`config.mk`:
```
export PLATFORM = asap7
export DESIGN_NAME = bool_comp_monitor
export DESIGN_NICKNAME = d
export VERILOG_FILES = /design/src/rtl/bool_comp_monitor.sv
export SDC_FILE = /design/constraint.sdc
export NUM_CORES = 1
export LEC_CHECK = 0
export BUFFER_PORTS_ARGS = -buffer_cell BUFx2_ASAP7_75t_R
export CORE_MARGIN = 1.5
export CORE_UTILIZATION = 50
export CORNER = WC
export CTS_CLUSTER_DIAMETER = 25
export DETAILED_ROUTE_END_ITERATION = 10
export HOLD_SLACK_MARGIN = 2.0
export MAX_ROUTING_LAYER = M5
export PLACE_DENSITY = 0.86
export SKIP_LAST_GASP = 1
export SYNTH_ARGS = -nofsm -noshare
export SYNTH_HDL_FRONTEND = slang
export SYNTH_SLANG_ARGS = --single-unit
```
`constraint.sdc`:
```
# times in ps, capacitances in fF
create_clock -name clk -period 450 [get_ports clk]
set_input_delay 90 -clock clk [delete_from_list [all_inputs] [get_ports clk]]
set_output_delay 90 -clock clk [all_outputs]
set_load 5 [all_outputs]
```
`src/rtl/bool_comp_monitor.sv`:
```
// Stream monitor: HLC latches input events and schedules streams, a 5-stage LLC evaluates them.
// Optional macro BOOL_COMP_DROP_CNT_EN adds a saturating dropped-event counter port.
module bool_comp_monitor #(
    parameter int unsigned PERIOD_CYCLES = 500,
    parameter int          LT_BOUND      = 3,
    parameter int          GT_BOUND      = 3
) (
    input  logic                clk,
    input  logic                rst,
    input  logic                en,
    input  logic                input_a,
    input  logic                new_input_a,
    input  logic                input_b,
    input  logic                new_input_b,
    input  logic signed [7:0]   input_id,
    input  logic                new_input_id,
`ifdef BOOL_COMP_DROP_CNT_EN
    output logic [15:0]         dropped_cnt,
`endif
    output logic                hlc_clock,
    output logic signed [63:0]  hlc_clock_cnt,
    output logic                hlc_a,
    output logic                hlc_b,
    output logic signed [7:0]   hlc_id,
    output logic                hlc_en_lt,
    output logic                hlc_en_gt,
    output logic                hlc_en_neq,
    output logic                hlc_en_not_a,
    output logic                hlc_en_a_impl_b,
    output logic                hlc_en_time_stream,
    output logic signed [63:0]  llc_stage,
    output logic                output_lt,
    output logic                output_gt,
    output logic                output_neq,
    output logic                output_not_a,
    output logic                output_a_impl_b,
    output logic signed [7:0]   output_time_stream,
    output logic                output_lt_aktv,
    output logic                output_gt_aktv,
    output logic                output_neq_aktv,
    output logic                output_not_a_aktv,
    output logic                output_a_impl_b_aktv,
    output logic                output_time_stream_aktv
);

    localparam int unsigned PW = (PERIOD_CYCLES > 1) ? $clog2(PERIOD_CYCLES) : 1;
    localparam logic [PW-1:0] PERIOD_LAST = PW'(PERIOD_CYCLES - 1);

    localparam int unsigned NSTREAM = 6;
    localparam int unsigned IDX_LT  = 0;
    localparam int unsigned IDX_GT  = 1;
    localparam int unsigned IDX_NEQ = 2;
    localparam int unsigned IDX_NA  = 3;
    localparam int unsigned IDX_AIB = 4;
    localparam int unsigned IDX_TS  = 5;

    localparam logic [2:0] ST_S0 = 3'd0;
    localparam logic [2:0] ST_S1 = 3'd1;
    localparam logic [2:0] ST_S2 = 3'd2;
    localparam logic [2:0] ST_S3 = 3'd3;
    localparam logic [2:0] ST_S4 = 3'd4;

    logic [2:0]          stage_q, stage_d;
    logic [PW-1:0]       period_q, period_d;
    logic                tick_q, tick_d;
    logic                busy_q, busy_d;
    logic                hlc_clock_q, hlc_clock_d;
    logic signed [63:0]  cnt_q, cnt_d;
    logic                a_q, a_d;
    logic                b_q, b_d;
    logic signed [7:0]   id_q, id_d;
    logic [NSTREAM-1:0]  sched_q, sched_d;
    logic [NSTREAM-1:0]  aktv_q, aktv_d;
    logic                lt_q, lt_d;
    logic                gt_q, gt_d;
    logic                neq_q, neq_d;
    logic                not_a_q, not_a_d;
    logic                aib_q, aib_d;
    logic signed [7:0]   ts_q, ts_d;
`ifdef BOOL_COMP_DROP_CNT_EN
    logic [15:0]         drop_q, drop_d;
`endif

    logic any_new;
    logic wrap;
    logic accept;
    logic evaluate;

    // Next-state: stage/period advance, event acceptance and stage-4 evaluation
    always_comb begin
        stage_d     = stage_q;
        period_d    = period_q;
        tick_d      = tick_q;
        busy_d      = busy_q;
        hlc_clock_d = 1'b0;
        cnt_d       = cnt_q;
        a_d         = a_q;
        b_d         = b_q;
        id_d        = id_q;
        sched_d     = sched_q;
        aktv_d      = '0;
        lt_d        = lt_q;
        gt_d        = gt_q;
        neq_d       = neq_q;
        not_a_d     = not_a_q;
        aib_d       = aib_q;
        ts_d        = ts_q;
        wrap        = 1'b0;
        accept      = 1'b0;
        evaluate    = 1'b0;
        any_new     = new_input_a | new_input_b | new_input_id;

        if (en) begin
            case (stage_q)
                ST_S0:   stage_d = ST_S1;
                ST_S1:   stage_d = ST_S2;
                ST_S2:   stage_d = ST_S3;
                ST_S3:   stage_d = ST_S4;
                ST_S4:   stage_d = ST_S0;
                default: stage_d = ST_S0;
            endcase
            wrap     = (period_q == PERIOD_LAST);
            period_d = wrap ? '0 : period_q + PW'(1);
            accept   = (stage_q == ST_S0) && (any_new || tick_q);
            evaluate = (stage_q == ST_S4) && busy_q;
        end

        // A wrap on the consuming edge re-arms the tick; back-to-back wraps collapse
        tick_d = wrap | (tick_q & ~accept);

        if (accept) begin
            if (new_input_a)  a_d  = input_a;
            if (new_input_b)  b_d  = input_b;
            if (new_input_id) id_d = input_id;
            sched_d[IDX_LT]  = new_input_id;
            sched_d[IDX_GT]  = new_input_id;
            sched_d[IDX_NEQ] = new_input_a & new_input_b;
            sched_d[IDX_NA]  = new_input_a;
            sched_d[IDX_AIB] = new_input_a & new_input_b;
            sched_d[IDX_TS]  = tick_q;
            hlc_clock_d      = 1'b1;
            cnt_d            = cnt_q + 64'sd1;
            busy_d           = 1'b1;
        end

        if (evaluate) begin
            busy_d = 1'b0;
            aktv_d = sched_q;
            if (sched_q[IDX_LT])  lt_d    = (int'(id_q) < LT_BOUND);
            if (sched_q[IDX_GT])  gt_d    = (int'(id_q) > GT_BOUND);
            if (sched_q[IDX_NEQ]) neq_d   = a_q ^ b_q;
            if (sched_q[IDX_NA])  not_a_d = ~a_q;
            if (sched_q[IDX_AIB]) aib_d   = ~a_q | b_q;
            if (sched_q[IDX_TS])  ts_d    = ts_q + 8'sd1;
        end
    end

`ifdef BOOL_COMP_DROP_CNT_EN
    // Events arriving while the LLC is busy are counted, saturating
    always_comb begin
        drop_d = drop_q;
        if (en && any_new && (stage_q != ST_S0) && (drop_q != 16'hFFFF)) begin
            drop_d = drop_q + 16'd1;
        end
    end

    always_ff @(posedge clk or negedge rst) begin
        if (!rst) begin
            drop_q <= '0;
        end else begin
            drop_q <= drop_d;
        end
    end

    assign dropped_cnt = drop_q;
`endif

    always_ff @(posedge clk or negedge rst) begin
        if (!rst) begin
            stage_q     <= ST_S0;
            period_q    <= '0;
            tick_q      <= 1'b0;
            busy_q      <= 1'b0;
            hlc_clock_q <= 1'b0;
            cnt_q       <= '0;
            a_q         <= 1'b0;
            b_q         <= 1'b0;
            id_q        <= '0;
            sched_q     <= '0;
            aktv_q      <= '0;
            lt_q        <= 1'b0;
            gt_q        <= 1'b0;
            neq_q       <= 1'b0;
            not_a_q     <= 1'b0;
            aib_q       <= 1'b0;
            ts_q        <= '0;
        end else begin
            stage_q     <= stage_d;
            period_q    <= period_d;
            tick_q      <= tick_d;
            busy_q      <= busy_d;
            hlc_clock_q <= hlc_clock_d;
            cnt_q       <= cnt_d;
            a_q         <= a_d;
            b_q         <= b_d;
            id_q        <= id_d;
            sched_q     <= sched_d;
            aktv_q      <= aktv_d;
            lt_q        <= lt_d;
            gt_q        <= gt_d;
            neq_q       <= neq_d;
            not_a_q     <= not_a_d;
            aib_q       <= aib_d;
            ts_q        <= ts_d;
        end
    end

    // Strobes are forced low while the monitor is disabled
    assign hlc_clock               = hlc_clock_q & en;
    assign output_lt_aktv          = aktv_q[IDX_LT]  & en;
    assign output_gt_aktv          = aktv_q[IDX_GT]  & en;
    assign output_neq_aktv         = aktv_q[IDX_NEQ] & en;
    assign output_not_a_aktv       = aktv_q[IDX_NA]  & en;
    assign output_a_impl_b_aktv    = aktv_q[IDX_AIB] & en;
    assign output_time_stream_aktv = aktv_q[IDX_TS]  & en;

    assign hlc_clock_cnt      = cnt_q;
    assign hlc_a              = a_q;
    assign hlc_b              = b_q;
    assign hlc_id             = id_q;
    assign hlc_en_lt          = sched_q[IDX_LT];
    assign hlc_en_gt          = sched_q[IDX_GT];
    assign hlc_en_neq         = sched_q[IDX_NEQ];
    assign hlc_en_not_a       = sched_q[IDX_NA];
    assign hlc_en_a_impl_b    = sched_q[IDX_AIB];
    assign hlc_en_time_stream = sched_q[IDX_TS];
    assign llc_stage          = 64'(stage_q);

    assign output_lt          = lt_q;
    assign output_gt          = gt_q;
    assign output_neq         = neq_q;
    assign output_not_a       = not_a_q;
    assign output_a_impl_b    = aib_q;
    assign output_time_stream = ts_q;

endmodule

```
==> results of run 1 <==
==> state kept, by name, indices dropped and copies added (netlist names) <==
name / flops
output_gt: 1
hlc_a: 1
period_q: 9
busy_q: 1
output_a_impl_b: 1
hlc_clock_q: 1
hlc_id: 8
output_time_stream: 8
stage_q: 3
tick_q: 1
sched_q: 4
output_not_a: 1
output_lt: 1
hlc_clock_cnt: 64
aktv_q: 4
output_neq: 1
hlc_b: 1
==> worst paths after layout <==
path	startpoint	end	slack [ps]	cells past startpoint
max in group asynchronous	rst	hlc_clock_cnt[7]	291	2
worst max register to register	hlc_clock_cnt[9]	hlc_clock_cnt[56]	-2	5
worst min-delay path	rst	hlc_clock_cnt[49]	7	1
worst min register to register	sched_q[3]	sched_q[3]	90	1
worst max-delay path	hlc_clock_cnt[9]	hlc_clock_cnt[56]	-2	5
min in group clk	input_id[1]	hlc_id[1]	10	2
==> what timing repair did <==
action / CTS / global route
endpoints found under the hold margin: 0 / 0
setup buffers: 1 / 6
endpoints found under the setup margin: 4 / 20
gates resized for setup: 0 / 2
pin swaps: 1 / 15
==> critical path: stages (launching register included) <==
cell                     delay [ps]
DFFASRHQNx1_ASAP7_75t_R         129
OR4x1_ASAP7_75t_R                90
NOR3x1_ASAP7_75t_R               22
AND4x2_ASAP7_75t_R               80
AND4x1_ASAP7_75t_R               64
XNOR2x1_ASAP7_75t_R              36
==> per-layer routing <==
metal  GRT usage [%]  vias to the layer above  part of all wire (%)
M2             20.01                     3624                    34
M6                 -                        0                     0
M5             3.518                        0                   5.6
M4             2.546                      132                    11
M3             18.52                      564                    50
M7                 -                        -                     0
M1                 -                     2493                     -
==> power by group through the flow <==
stage	logic, mW	registers, mW	clock network, mW
final	0.324	0.311	0.126
after global routing	0.340	0.314	0.134
after CTS	0.323	0.311	0.127
after detailed placement	0.322	0.317	0
after global placement	0.319	0.316	0
after floorplan	0.249	0.316	0
==> cells by family after synthesis <==
group,after synthesis
AOI/OAI and AO/OA,35
xor gates and xnor gates,74
buffers and inverters,189
DFF,110
other,2
and+or+nand+nor,238
==> cells in the mapped netlist (2+ instances only) <==
library cell             count  area, um^2
OA21x2_ASAP7_75t_R           9      0.9185
AND3x1_ASAP7_75t_R          33       2.887
NOR3x1_ASAP7_75t_R           8       1.283
OR2x2_ASAP7_75t_R           13       1.137
NAND3x1_ASAP7_75t_R          2      0.3208
OR4x1_ASAP7_75t_R           33       3.368
INVx1_ASAP7_75t_R          113       4.943
AND4x2_ASAP7_75t_R           3      0.3499
DFFASRHQNx1_ASAP7_75t_R    110       41.70
AND2x2_ASAP7_75t_R          20       1.750
XOR2x2_ASAP7_75t_R           3      0.4811
AO21x1_ASAP7_75t_R          15       1.312
OR5x1_ASAP7_75t_R           11       1.283
NOR2x1_ASAP7_75t_R          55       4.811
OR3x1_ASAP7_75t_R           15       1.312
BUFx2_ASAP7_75t_R           72       5.249
XNOR2x1_ASAP7_75t_R         10       1.750
AND5x1_ASAP7_75t_R          16       1.866
XNOR2x2_ASAP7_75t_R         61       9.783
NAND2x1_ASAP7_75t_R          7      0.6124
AND4x1_ASAP7_75t_R          20       2.041
OAI21x1_ASAP7_75t_R          6      0.6998
AOI21x1_ASAP7_75t_R          2      0.2333
==> through the flow <==
stage                     setup TNS (ps)  cell area, um^2  setup slack [ps]  total power [mW]
after CTS                              0            113.5            0.1097            0.7610
after global routing              -32.06            114.0            -7.800            0.7876
after global placement                 0            111.4            0.8892            0.6354
final                             -3.346            114.0            -1.775            0.7612
after floorplan                   -25.64            99.36            -6.420            0.5645
after detailed placement               0            111.4            0.3074            0.6393
==> cell type report <==
type                       instances  area (um^2)
tap                               98        2.858
clock buffer                      11        1.298
sequential                       110        41.70
fill                             926        64.63
clock inverter                     5       0.6998
inverter                         114        5.059
tie                              171        7.480
timing repair buffer             210        15.48
multi-input combinational        347        39.40
==> results.toml, run 1 <==
[floorplan]
floorplan.initialDensity_pct = 51.28
die_width_um = 16.53
coreArea_um2 = 178.6
height_of_the_die_um = 16.53
fp-row-count = 49
io_pins = 180
die_area_um2 = 273.4

[drt]
m2_length_um = 711
route.antenna.remaining_nets = 0
m4_wirelength_um = 221
firstDrtPassIters = 4
vias_per_cell = 6.391
drc_errors = 0
routed_via_count = 6813
avgRoutedWirePerCell_um = 1.964
routed-wl-m3_mm = 1.044
route.final.wire_length_mm = 2.094
detailed_router_s_first_iteration_violation_count = 120

[critical_path]
cp.required_ps = 523
criticalPathCategory = "register to register"
crit_path_end_kind = "register"
nature_of_the_critical_path_startpoint = "register"
worstPathArrival_ps = 524
worst-path-max-fanout = 9

[layout]
stdcell_count = 1066
proportion_of_layout_cells_with_a_drive_suffix_above_1_pct = 35.43
mostFrequentLayoutCells = "BUFx2_ASAP7_75t_R, INVx1_ASAP7_75t_R, DFFASRHQNx1_ASAP7_75t_R, TIEHIx1_ASAP7_75t_R"
flow.area_growth_from_synthesis_pct = 24.43
layout_commonest_cell = "BUFx2_ASAP7_75t_R"
final_nets = 979
diodes = 0
final_core_util_pct = 63.81

[timing]
worst_hold_slack_ps = 7.268
timing.final.crit_period_ps = 451.8
fin_skew_ps = 8.676
final_max_slew_viol_count = 0
tightestPinTransition_ps = 149.1
timing.final.crit_share_pct = 100.4
final_critical_path_setup_slack_ps = -1.775
maxClockFrequency_mhz = 2213
hold_fails_final_rpt = 0
setup_viol_count_final = 2
max-slew-margin-rel_pct = 53.42
grt_setup_unrepaired = "yes"

[pwr]
switching_share_pct = 41.21
clock_network_power_share_pct = 16.6
static-leakage-power_nw = 1291
power_report.internal_total_mw = 0.4462
peakVddDrop_v = 0.002801
comb_power_share_pct = 42.6
p_switching_mw = 0.3137
pwr_density_cell_nw_per_um2 = 6679
seqPwrFrac_pct = 40.8

[cts]
ctsHoldBuffers = 0
worst_setup_hold_path_clk_slew_ps = 50
worstSkewPairLatency_ps = 101
cts_buffers = 9
cts_num_sinks = 110
cts-root-buf = "BUFx4_ASAP7_75t_R"
htree_depth = 3
cts_tree = "built"
cts.path.max_buffers = 2

[placed_design]
globalplace.congestion = 0.6591
portBuffers = 118
dpl.cell_count = 1043
dp_hpwl_mm = 1.682

[logic_synthesis]
synth-xor-area-share_pct = 13.12
netlist_area_um2 = 91.59
ys.warnings.count = 1
synth_seq_area_share_pct = 45.53
postSynthRegisterBits = 110
synth_comb_area_leader = "simple AND/OR/NAND/NOR gates"
dominantRegCellSynth = "DFFASRHQNx1_ASAP7_75t_R"
syn_area_per_cell_um2 = 0.1413
synth_unique_cells = 34
synth_compound_area_share_pct = 3.884
synth_adder_area_share_pct = 0
synthSimpleGateAreaFrac_pct = 25.61
synth-async-reset-ratio_pct = 100.0
postSynthCellCount = 648

[global_routing]
groute.usage.overall_pct = 11.88
number_of_global_route_vias_before_repair = 6377
global_route_wire_length_before_repair_mm = 3.272
largest_net_degree_at_the_start_of_global_routing = 39
grt-ovfl-total = 0

[run]
max-cap-violations = 0

[outcome]
status = "complete, but fails checks"
violations = "setup timing"

[min_path]
hold_path_class = "primary input to async pin"
Note: power is estimated with default switching activity, not from simulation.
==> run 2: changes to the inputs <==
CORE_UTILIZATION = 40   (was 50)
PLACE_DENSITY = 0.73   (was 0.86)
SETUP_SLACK_MARGIN = 50.0   (was default)
==> results.toml, run 2 (same netlist as run 1, synthesis figures left out) <==
[global_routing]
groute.usage.overall_pct = 10.86
grt-ovfl-total = 0
global_route_wire_length_before_repair_mm = 3.474
number_of_global_route_vias_before_repair = 6673
largest_net_degree_at_the_start_of_global_routing = 47

[layout]
number_of_flip_flops_in_the_largest_register = 64
diodes = 0
proportion_of_layout_cells_with_a_drive_suffix_above_1_pct = 48.06
final_nets = 1093
num-fill-cells = 1100
layout_commonest_cell = "BUFx2_ASAP7_75t_R"
mostFrequentLayoutCells = "BUFx2_ASAP7_75t_R, DFFASRHQNx1_ASAP7_75t_R, TIEHIx1_ASAP7_75t_R, BUFx3_ASAP7_75t_R"
flow.area_growth_from_synthesis_pct = 43.03

[critical_path]
cp.required_ps = 528
crit_path_end_kind = "register"
worst-path-max-fanout = 5
worstPathArrival_ps = 522
critPathSlowestCell = "DFFASRHQNx1_ASAP7_75t_R"
crit_path_max_incr_delay_ps = 107
criticalPathCategory = "register to register"
path_cells = "BUFx3, OR4x1, NOR3x1, AND4x2, AND4x1, XNOR2x1"
ff2ff_path_depth = 6
nature_of_the_critical_path_startpoint = "register"

[placed_design]
portBuffers = 118
globalplace.congestion = 0.6389
dp_hpwl_mm = 1.726
dp_slack_ps = 6.094

[run]
max-cap-violations = 0

[pwr]
peakVddDrop_v = 0.002634
total_power_mw = 0.8360
pwr_density_cell_nw_per_um2 = 6381
static-leakage-power_nw = 1773

[timing]
timing.final.crit_share_pct = 98.59
final_critical_path_setup_slack_ps = 6.327
final_max_slew_viol_count = 0
setup_viol_count_final = 0
maxClockFrequency_mhz = 2254
hold_fails_final_rpt = 0
grt_setup_unrepaired = "yes"
tightestPinTransition_ps = 148.6
max-slew-margin-rel_pct = 53.56
fin_skew_ps = 8.544
timing.final.crit_period_ps = 443.7

[cts]
worst_setup_hold_path_clk_slew_ps = 53
worstSkewPairLatency_ps = 104
cts-root-buf = "BUFx4_ASAP7_75t_R"
cts_buffers = 9
htree_depth = 3
cts_tree = "built"
cts.path.max_buffers = 2
cts_num_sinks = 110

[drt]
route.antenna.remaining_nets = 0
detailed_router_s_first_iteration_violation_count = 120
vias_per_cell = 6.214
route.final.wire_length_mm = 2.350
firstDrtPassIters = 4
routed_via_count = 7407
drc_errors = 0
avgRoutedWirePerCell_um = 1.971

[floorplan]
io_pins = 180
floorplan.initialDensity_pct = 40.79
height_of_the_die_um = 18.13
die_width_um = 18.13
coreArea_um2 = 224.5
fp-row-count = 55
die_area_um2 = 328.8

[outcome]
status = "completed"

[min_path]
whs_path_depth = 2
hold_path_class = "primary input to register"
-- run 2: worst max-delay path, delay by kind of cell, from the launching register on --
| family | cells | cell delay [ps] |
|---|---|---|
| flip-flops | 1 | 107 |
| XOR/XNOR | 1 | 36 |
| AND/OR/NAND/NOR | 4 | 236 |
| buffers and inverters | 1 | 37 |
-- run 2: per-stage QoR --
stage | instances | area [um^2] | TNS [ps] | hold WS (ps) | util, %
after CTS | 1140 | 123.7 | 0 | 2.723 | 55.09
after global routing | 1192 | 131.0 | -3.063 | 2.018 | 58.34
after detailed placement | 1049 | 111.8 | 0 | 90.87 | 49.78
after floorplan | 817 | 99.80 | -1.648 | 61.75 | -
final | 1192 | 131.0 | 0 | 9.025 | 58.34
after global placement | 1049 | 111.8 | 0 | 91.42 | 49.78
-- run 2: worst paths after layout --
path,start,slack [ps],end
max in group asynchronous,rst,277,hlc_clock_cnt[7]
setup / recovery,hlc_clock_cnt[8],6,hlc_clock_cnt[36]
setup reg to reg,hlc_clock_cnt[8],6,hlc_clock_cnt[36]
min in group asynchronous,rst,15,hlc_clock_cnt[56]
hold reg to reg,sched_q[3],91,sched_q[3]
hold / removal,input_id[6],9,hlc_id[6]
-- run 2: timing repair --
item | in CTS | in global routing
hold endpoints to repair | 20 | 6
setup buffers | 71 | 46
gates resized for setup | 161 | 123
cloned | 3 | 0
setup endpoints to repair | 104 | 125
hold buffers | 1 | 6
pin swaps | 58 | 33
-- run 2: layout make-up --
| cell class | instances | area (um^2) | area share, % |
|---|---|---|---|
| multi-input cells | 349 | 41.76 | 31.88 |
| clock buffers | 9 | 0.9185 | 0.7012 |
| flip-flops and latches | 110 | 41.70 | 31.83 |
| repair buffers | 321 | 28.26 | 21.57 |
| clock inverters | 7 | 1.604 | 1.224 |
| well taps | 110 | 3.208 | 2.449 |
| tie cells | 171 | 7.480 | 5.710 |
| repair inverters | 1 | 0.07290 | 0.05565 |
| inverters | 114 | 6.007 | 4.585 |
-- run 2: routing by layer --
metal  up-vias  wire length, um  track usage, %
M1        2730                -               -
M2        3920              794           18.03
M3         607             1178           16.77
M4         150              232           2.308
M5           0              144           3.784
M6           0                0               -
M7           -                0               -
-- run 2: power by group --
part / switching, mW / total, mW / internal, mW
Combinational: 0.222 / 0.406 / 0.183
Clock: 0.0871 / 0.125 / 0.0380
Sequential: 0.0367 / 0.305 / 0.268
==> run 3: changes to the inputs <==
CORE_UTILIZATION = 50   (was 40)
PLACE_DENSITY = 0.83   (was 0.73)
clock period = 420 ps   (was 450 ps; I/O delays follow)
==> results.toml, run 3 (same netlist as run 1, synthesis figures left out) <==
[floorplan]
height_of_the_die_um = 16.53
die_width_um = 16.53
coreArea_um2 = 178.6
die_area_um2 = 273.4
floorplan.initialDensity_pct = 51.28
fp-row-count = 49
io_pins = 180

[global_routing]
number_of_global_route_vias_before_repair = 7408
largest_net_degree_at_the_start_of_global_routing = 58
groute.usage.overall_pct = 14.21
grt-ovfl-total = 0
global_route_wire_length_before_repair_mm = 3.870

[timing]
tightestPinTransition_ps = 180.4
setup_viol_count_final = 51
fin_skew_ps = 11.18
final_critical_path_setup_slack_ps = -37.96
worst_hold_slack_ps = 20.95
final_max_slew_viol_count = 0
timing.final.crit_period_ps = 458.0
timing.final.crit_share_pct = 109.0
max-slew-margin-rel_pct = 43.62
hold_fails_final_rpt = 0
maxClockFrequency_mhz = 2184
grt_setup_unrepaired = "yes"
setup_tns_ps = -920.3

[critical_path]
ff2ff_path_depth = 5
setup.reg_to_reg.worst_slack_ps = -38
criticalPathCategory = "register to register"
cp.required_ps = 498
nature_of_the_critical_path_startpoint = "register"
critPathSlowestCell = "DFFASRHQNx1_ASAP7_75t_R"
critical_path_depth = 5
crit_path_end_kind = "register"
crit_path_max_incr_delay_ps = 124
cp_num_buf_inv = 0
path_cells = "OR4x1, NOR2x1, AND4x2, AND5x2, XNOR2x1"
worstPathArrival_ps = 536
path_delay_family = "simple AND/OR/NAND/NOR gates"
worst-path-max-fanout = 6

[placed_design]
dp_slack_ps = -22.74
portBuffers = 118
dp_hpwl_mm = 1.709
globalplace.congestion = 0.6509

[drt]
avgRoutedWirePerCell_um = 2.376
route.antenna.remaining_nets = 0
detailed_router_s_first_iteration_violation_count = 254
drc_errors = 0
firstDrtPassIters = 5
route.final.wire_length_mm = 2.987
vias_per_cell = 6.819
routed_via_count = 8571

[outcome]
status = "complete, but fails checks"
violations = "setup timing"

[layout]
mostFrequentLayoutCells = "BUFx2_ASAP7_75t_R, BUFx3_ASAP7_75t_R, DFFASRHQNx1_ASAP7_75t_R, TIEHIx1_ASAP7_75t_R, BUFx6f_ASAP7_75t_R"
final_nets = 1170
diodes = 0
flow.area_growth_from_synthesis_pct = 51.75
num-fill-cells = 663
final_core_util_pct = 77.82
layout_commonest_cell = "BUFx2_ASAP7_75t_R"
proportion_of_layout_cells_with_a_drive_suffix_above_1_pct = 52.55
number_of_flip_flops_in_the_largest_register = 64

[cts]
cts_num_sinks = 110
worstSkewPairLatency_ps = 105
cts.path.max_buffers = 2
cts_tree = "built"
cts-root-buf = "BUFx4_ASAP7_75t_R"
worst_setup_hold_path_clk_slew_ps = 53
htree_depth = 3
cts_buffers = 9

[min_path]
hold_path_class = "primary input to async pin"

[pwr]
peakVddDrop_v = 0.003986
pwr_density_cell_nw_per_um2 = 7221
static-leakage-power_nw = 2027

[run]
max-cap-violations = 0
[run 3: cell count changes in the layout (fill, tap and decap cells not counted), moves of 3 or more]
cell and delta:
BUFx6f_ASAP7_75t_R +35, BUFx2_ASAP7_75t_R +25, BUFx3_ASAP7_75t_R +18, INVx1_ASAP7_75t_R -13, INVx2_ASAP7_75t_R +9, AND2x2_ASAP7_75t_R -3, AND2x4_ASAP7_75t_R +3, AND5x1_ASAP7_75t_R +3
AND5x2_ASAP7_75t_R -3
[run 3: path summary, 6_finish.rpt]
check,startpoint,to
setup / recovery,hlc_clock_cnt[14],hlc_clock_cnt[59]
hold / removal,rst,hlc_id[4]
setup reg to reg,hlc_clock_cnt[14],hlc_clock_cnt[59]
hold reg to reg,period_q[8],period_q[8]
max in group asynchronous,rst,hlc_clock_cnt[63]
min in group clk,input_b,hlc_b
[run 3: layout make-up]
class / instances / area, um^2 / share of cell area, %
clock buffer: 11 / 1.298 / 0.9336
clock inverter: 5 / 0.9769 / 0.7028
inverter: 114 / 6.299 / 4.532
multi-input combinational: 349 / 41.64 / 29.96
sequential: 110 / 41.70 / 30.00
tap: 98 / 2.858 / 2.056
tie: 171 / 7.480 / 5.381
timing repair buffer: 399 / 36.74 / 26.43
[run 3: layer usage]
layer	up-vias	global-route usage (%)	wire length, um
M3	968	23.22	1566
M2	4525	22.96	849
M4	197	2.560	413
M5	0	4.420	158
M1	2881	-	-
M6	0	-	0
M7	-	-	0
[run 3: report_power, final]
group | total, mW | internal (mW) | switching [mW]
Clock | 0.143 | 0.0519 | 0.0906
Sequential | 0.325 | 0.287 | 0.0379
Combinational | 0.536 | 0.257 | 0.277
[run 3: timing repair]
action / in CTS / in global routing
hold buffers: 8 / 2
cloned: 1 / 2
endpoints found under the setup margin: 176 / 167
gates resized for setup: 305 / 114
endpoints found under the hold margin: 11 / 2
pin swaps: 55 / 43
setup buffers: 89 / 55
[run 3: per-stage QoR]
stage | power, mW | cell area, um^2 | cells
floorplan | 0.6050 | 99.81 | 817
global placement | 0.6935 | 114.9 | 1084
detailed placement | 0.6978 | 114.9 | 1084
CTS | 0.9082 | 130.9 | 1198
global route | 1.028 | 139.0 | 1257
finish | 1.004 | 139.0 | 1257
[run 3: worst reg2reg max path: stages (launching register included)]
cell and delay, ps:
DFFASRHQNx1_ASAP7_75t_R 124, OR4x1_ASAP7_75t_R 92, NOR2x1_ASAP7_75t_R 33, AND4x2_ASAP7_75t_R 83, AND5x2_ASAP7_75t_R 66, XNOR2x1_ASAP7_75t_R 34
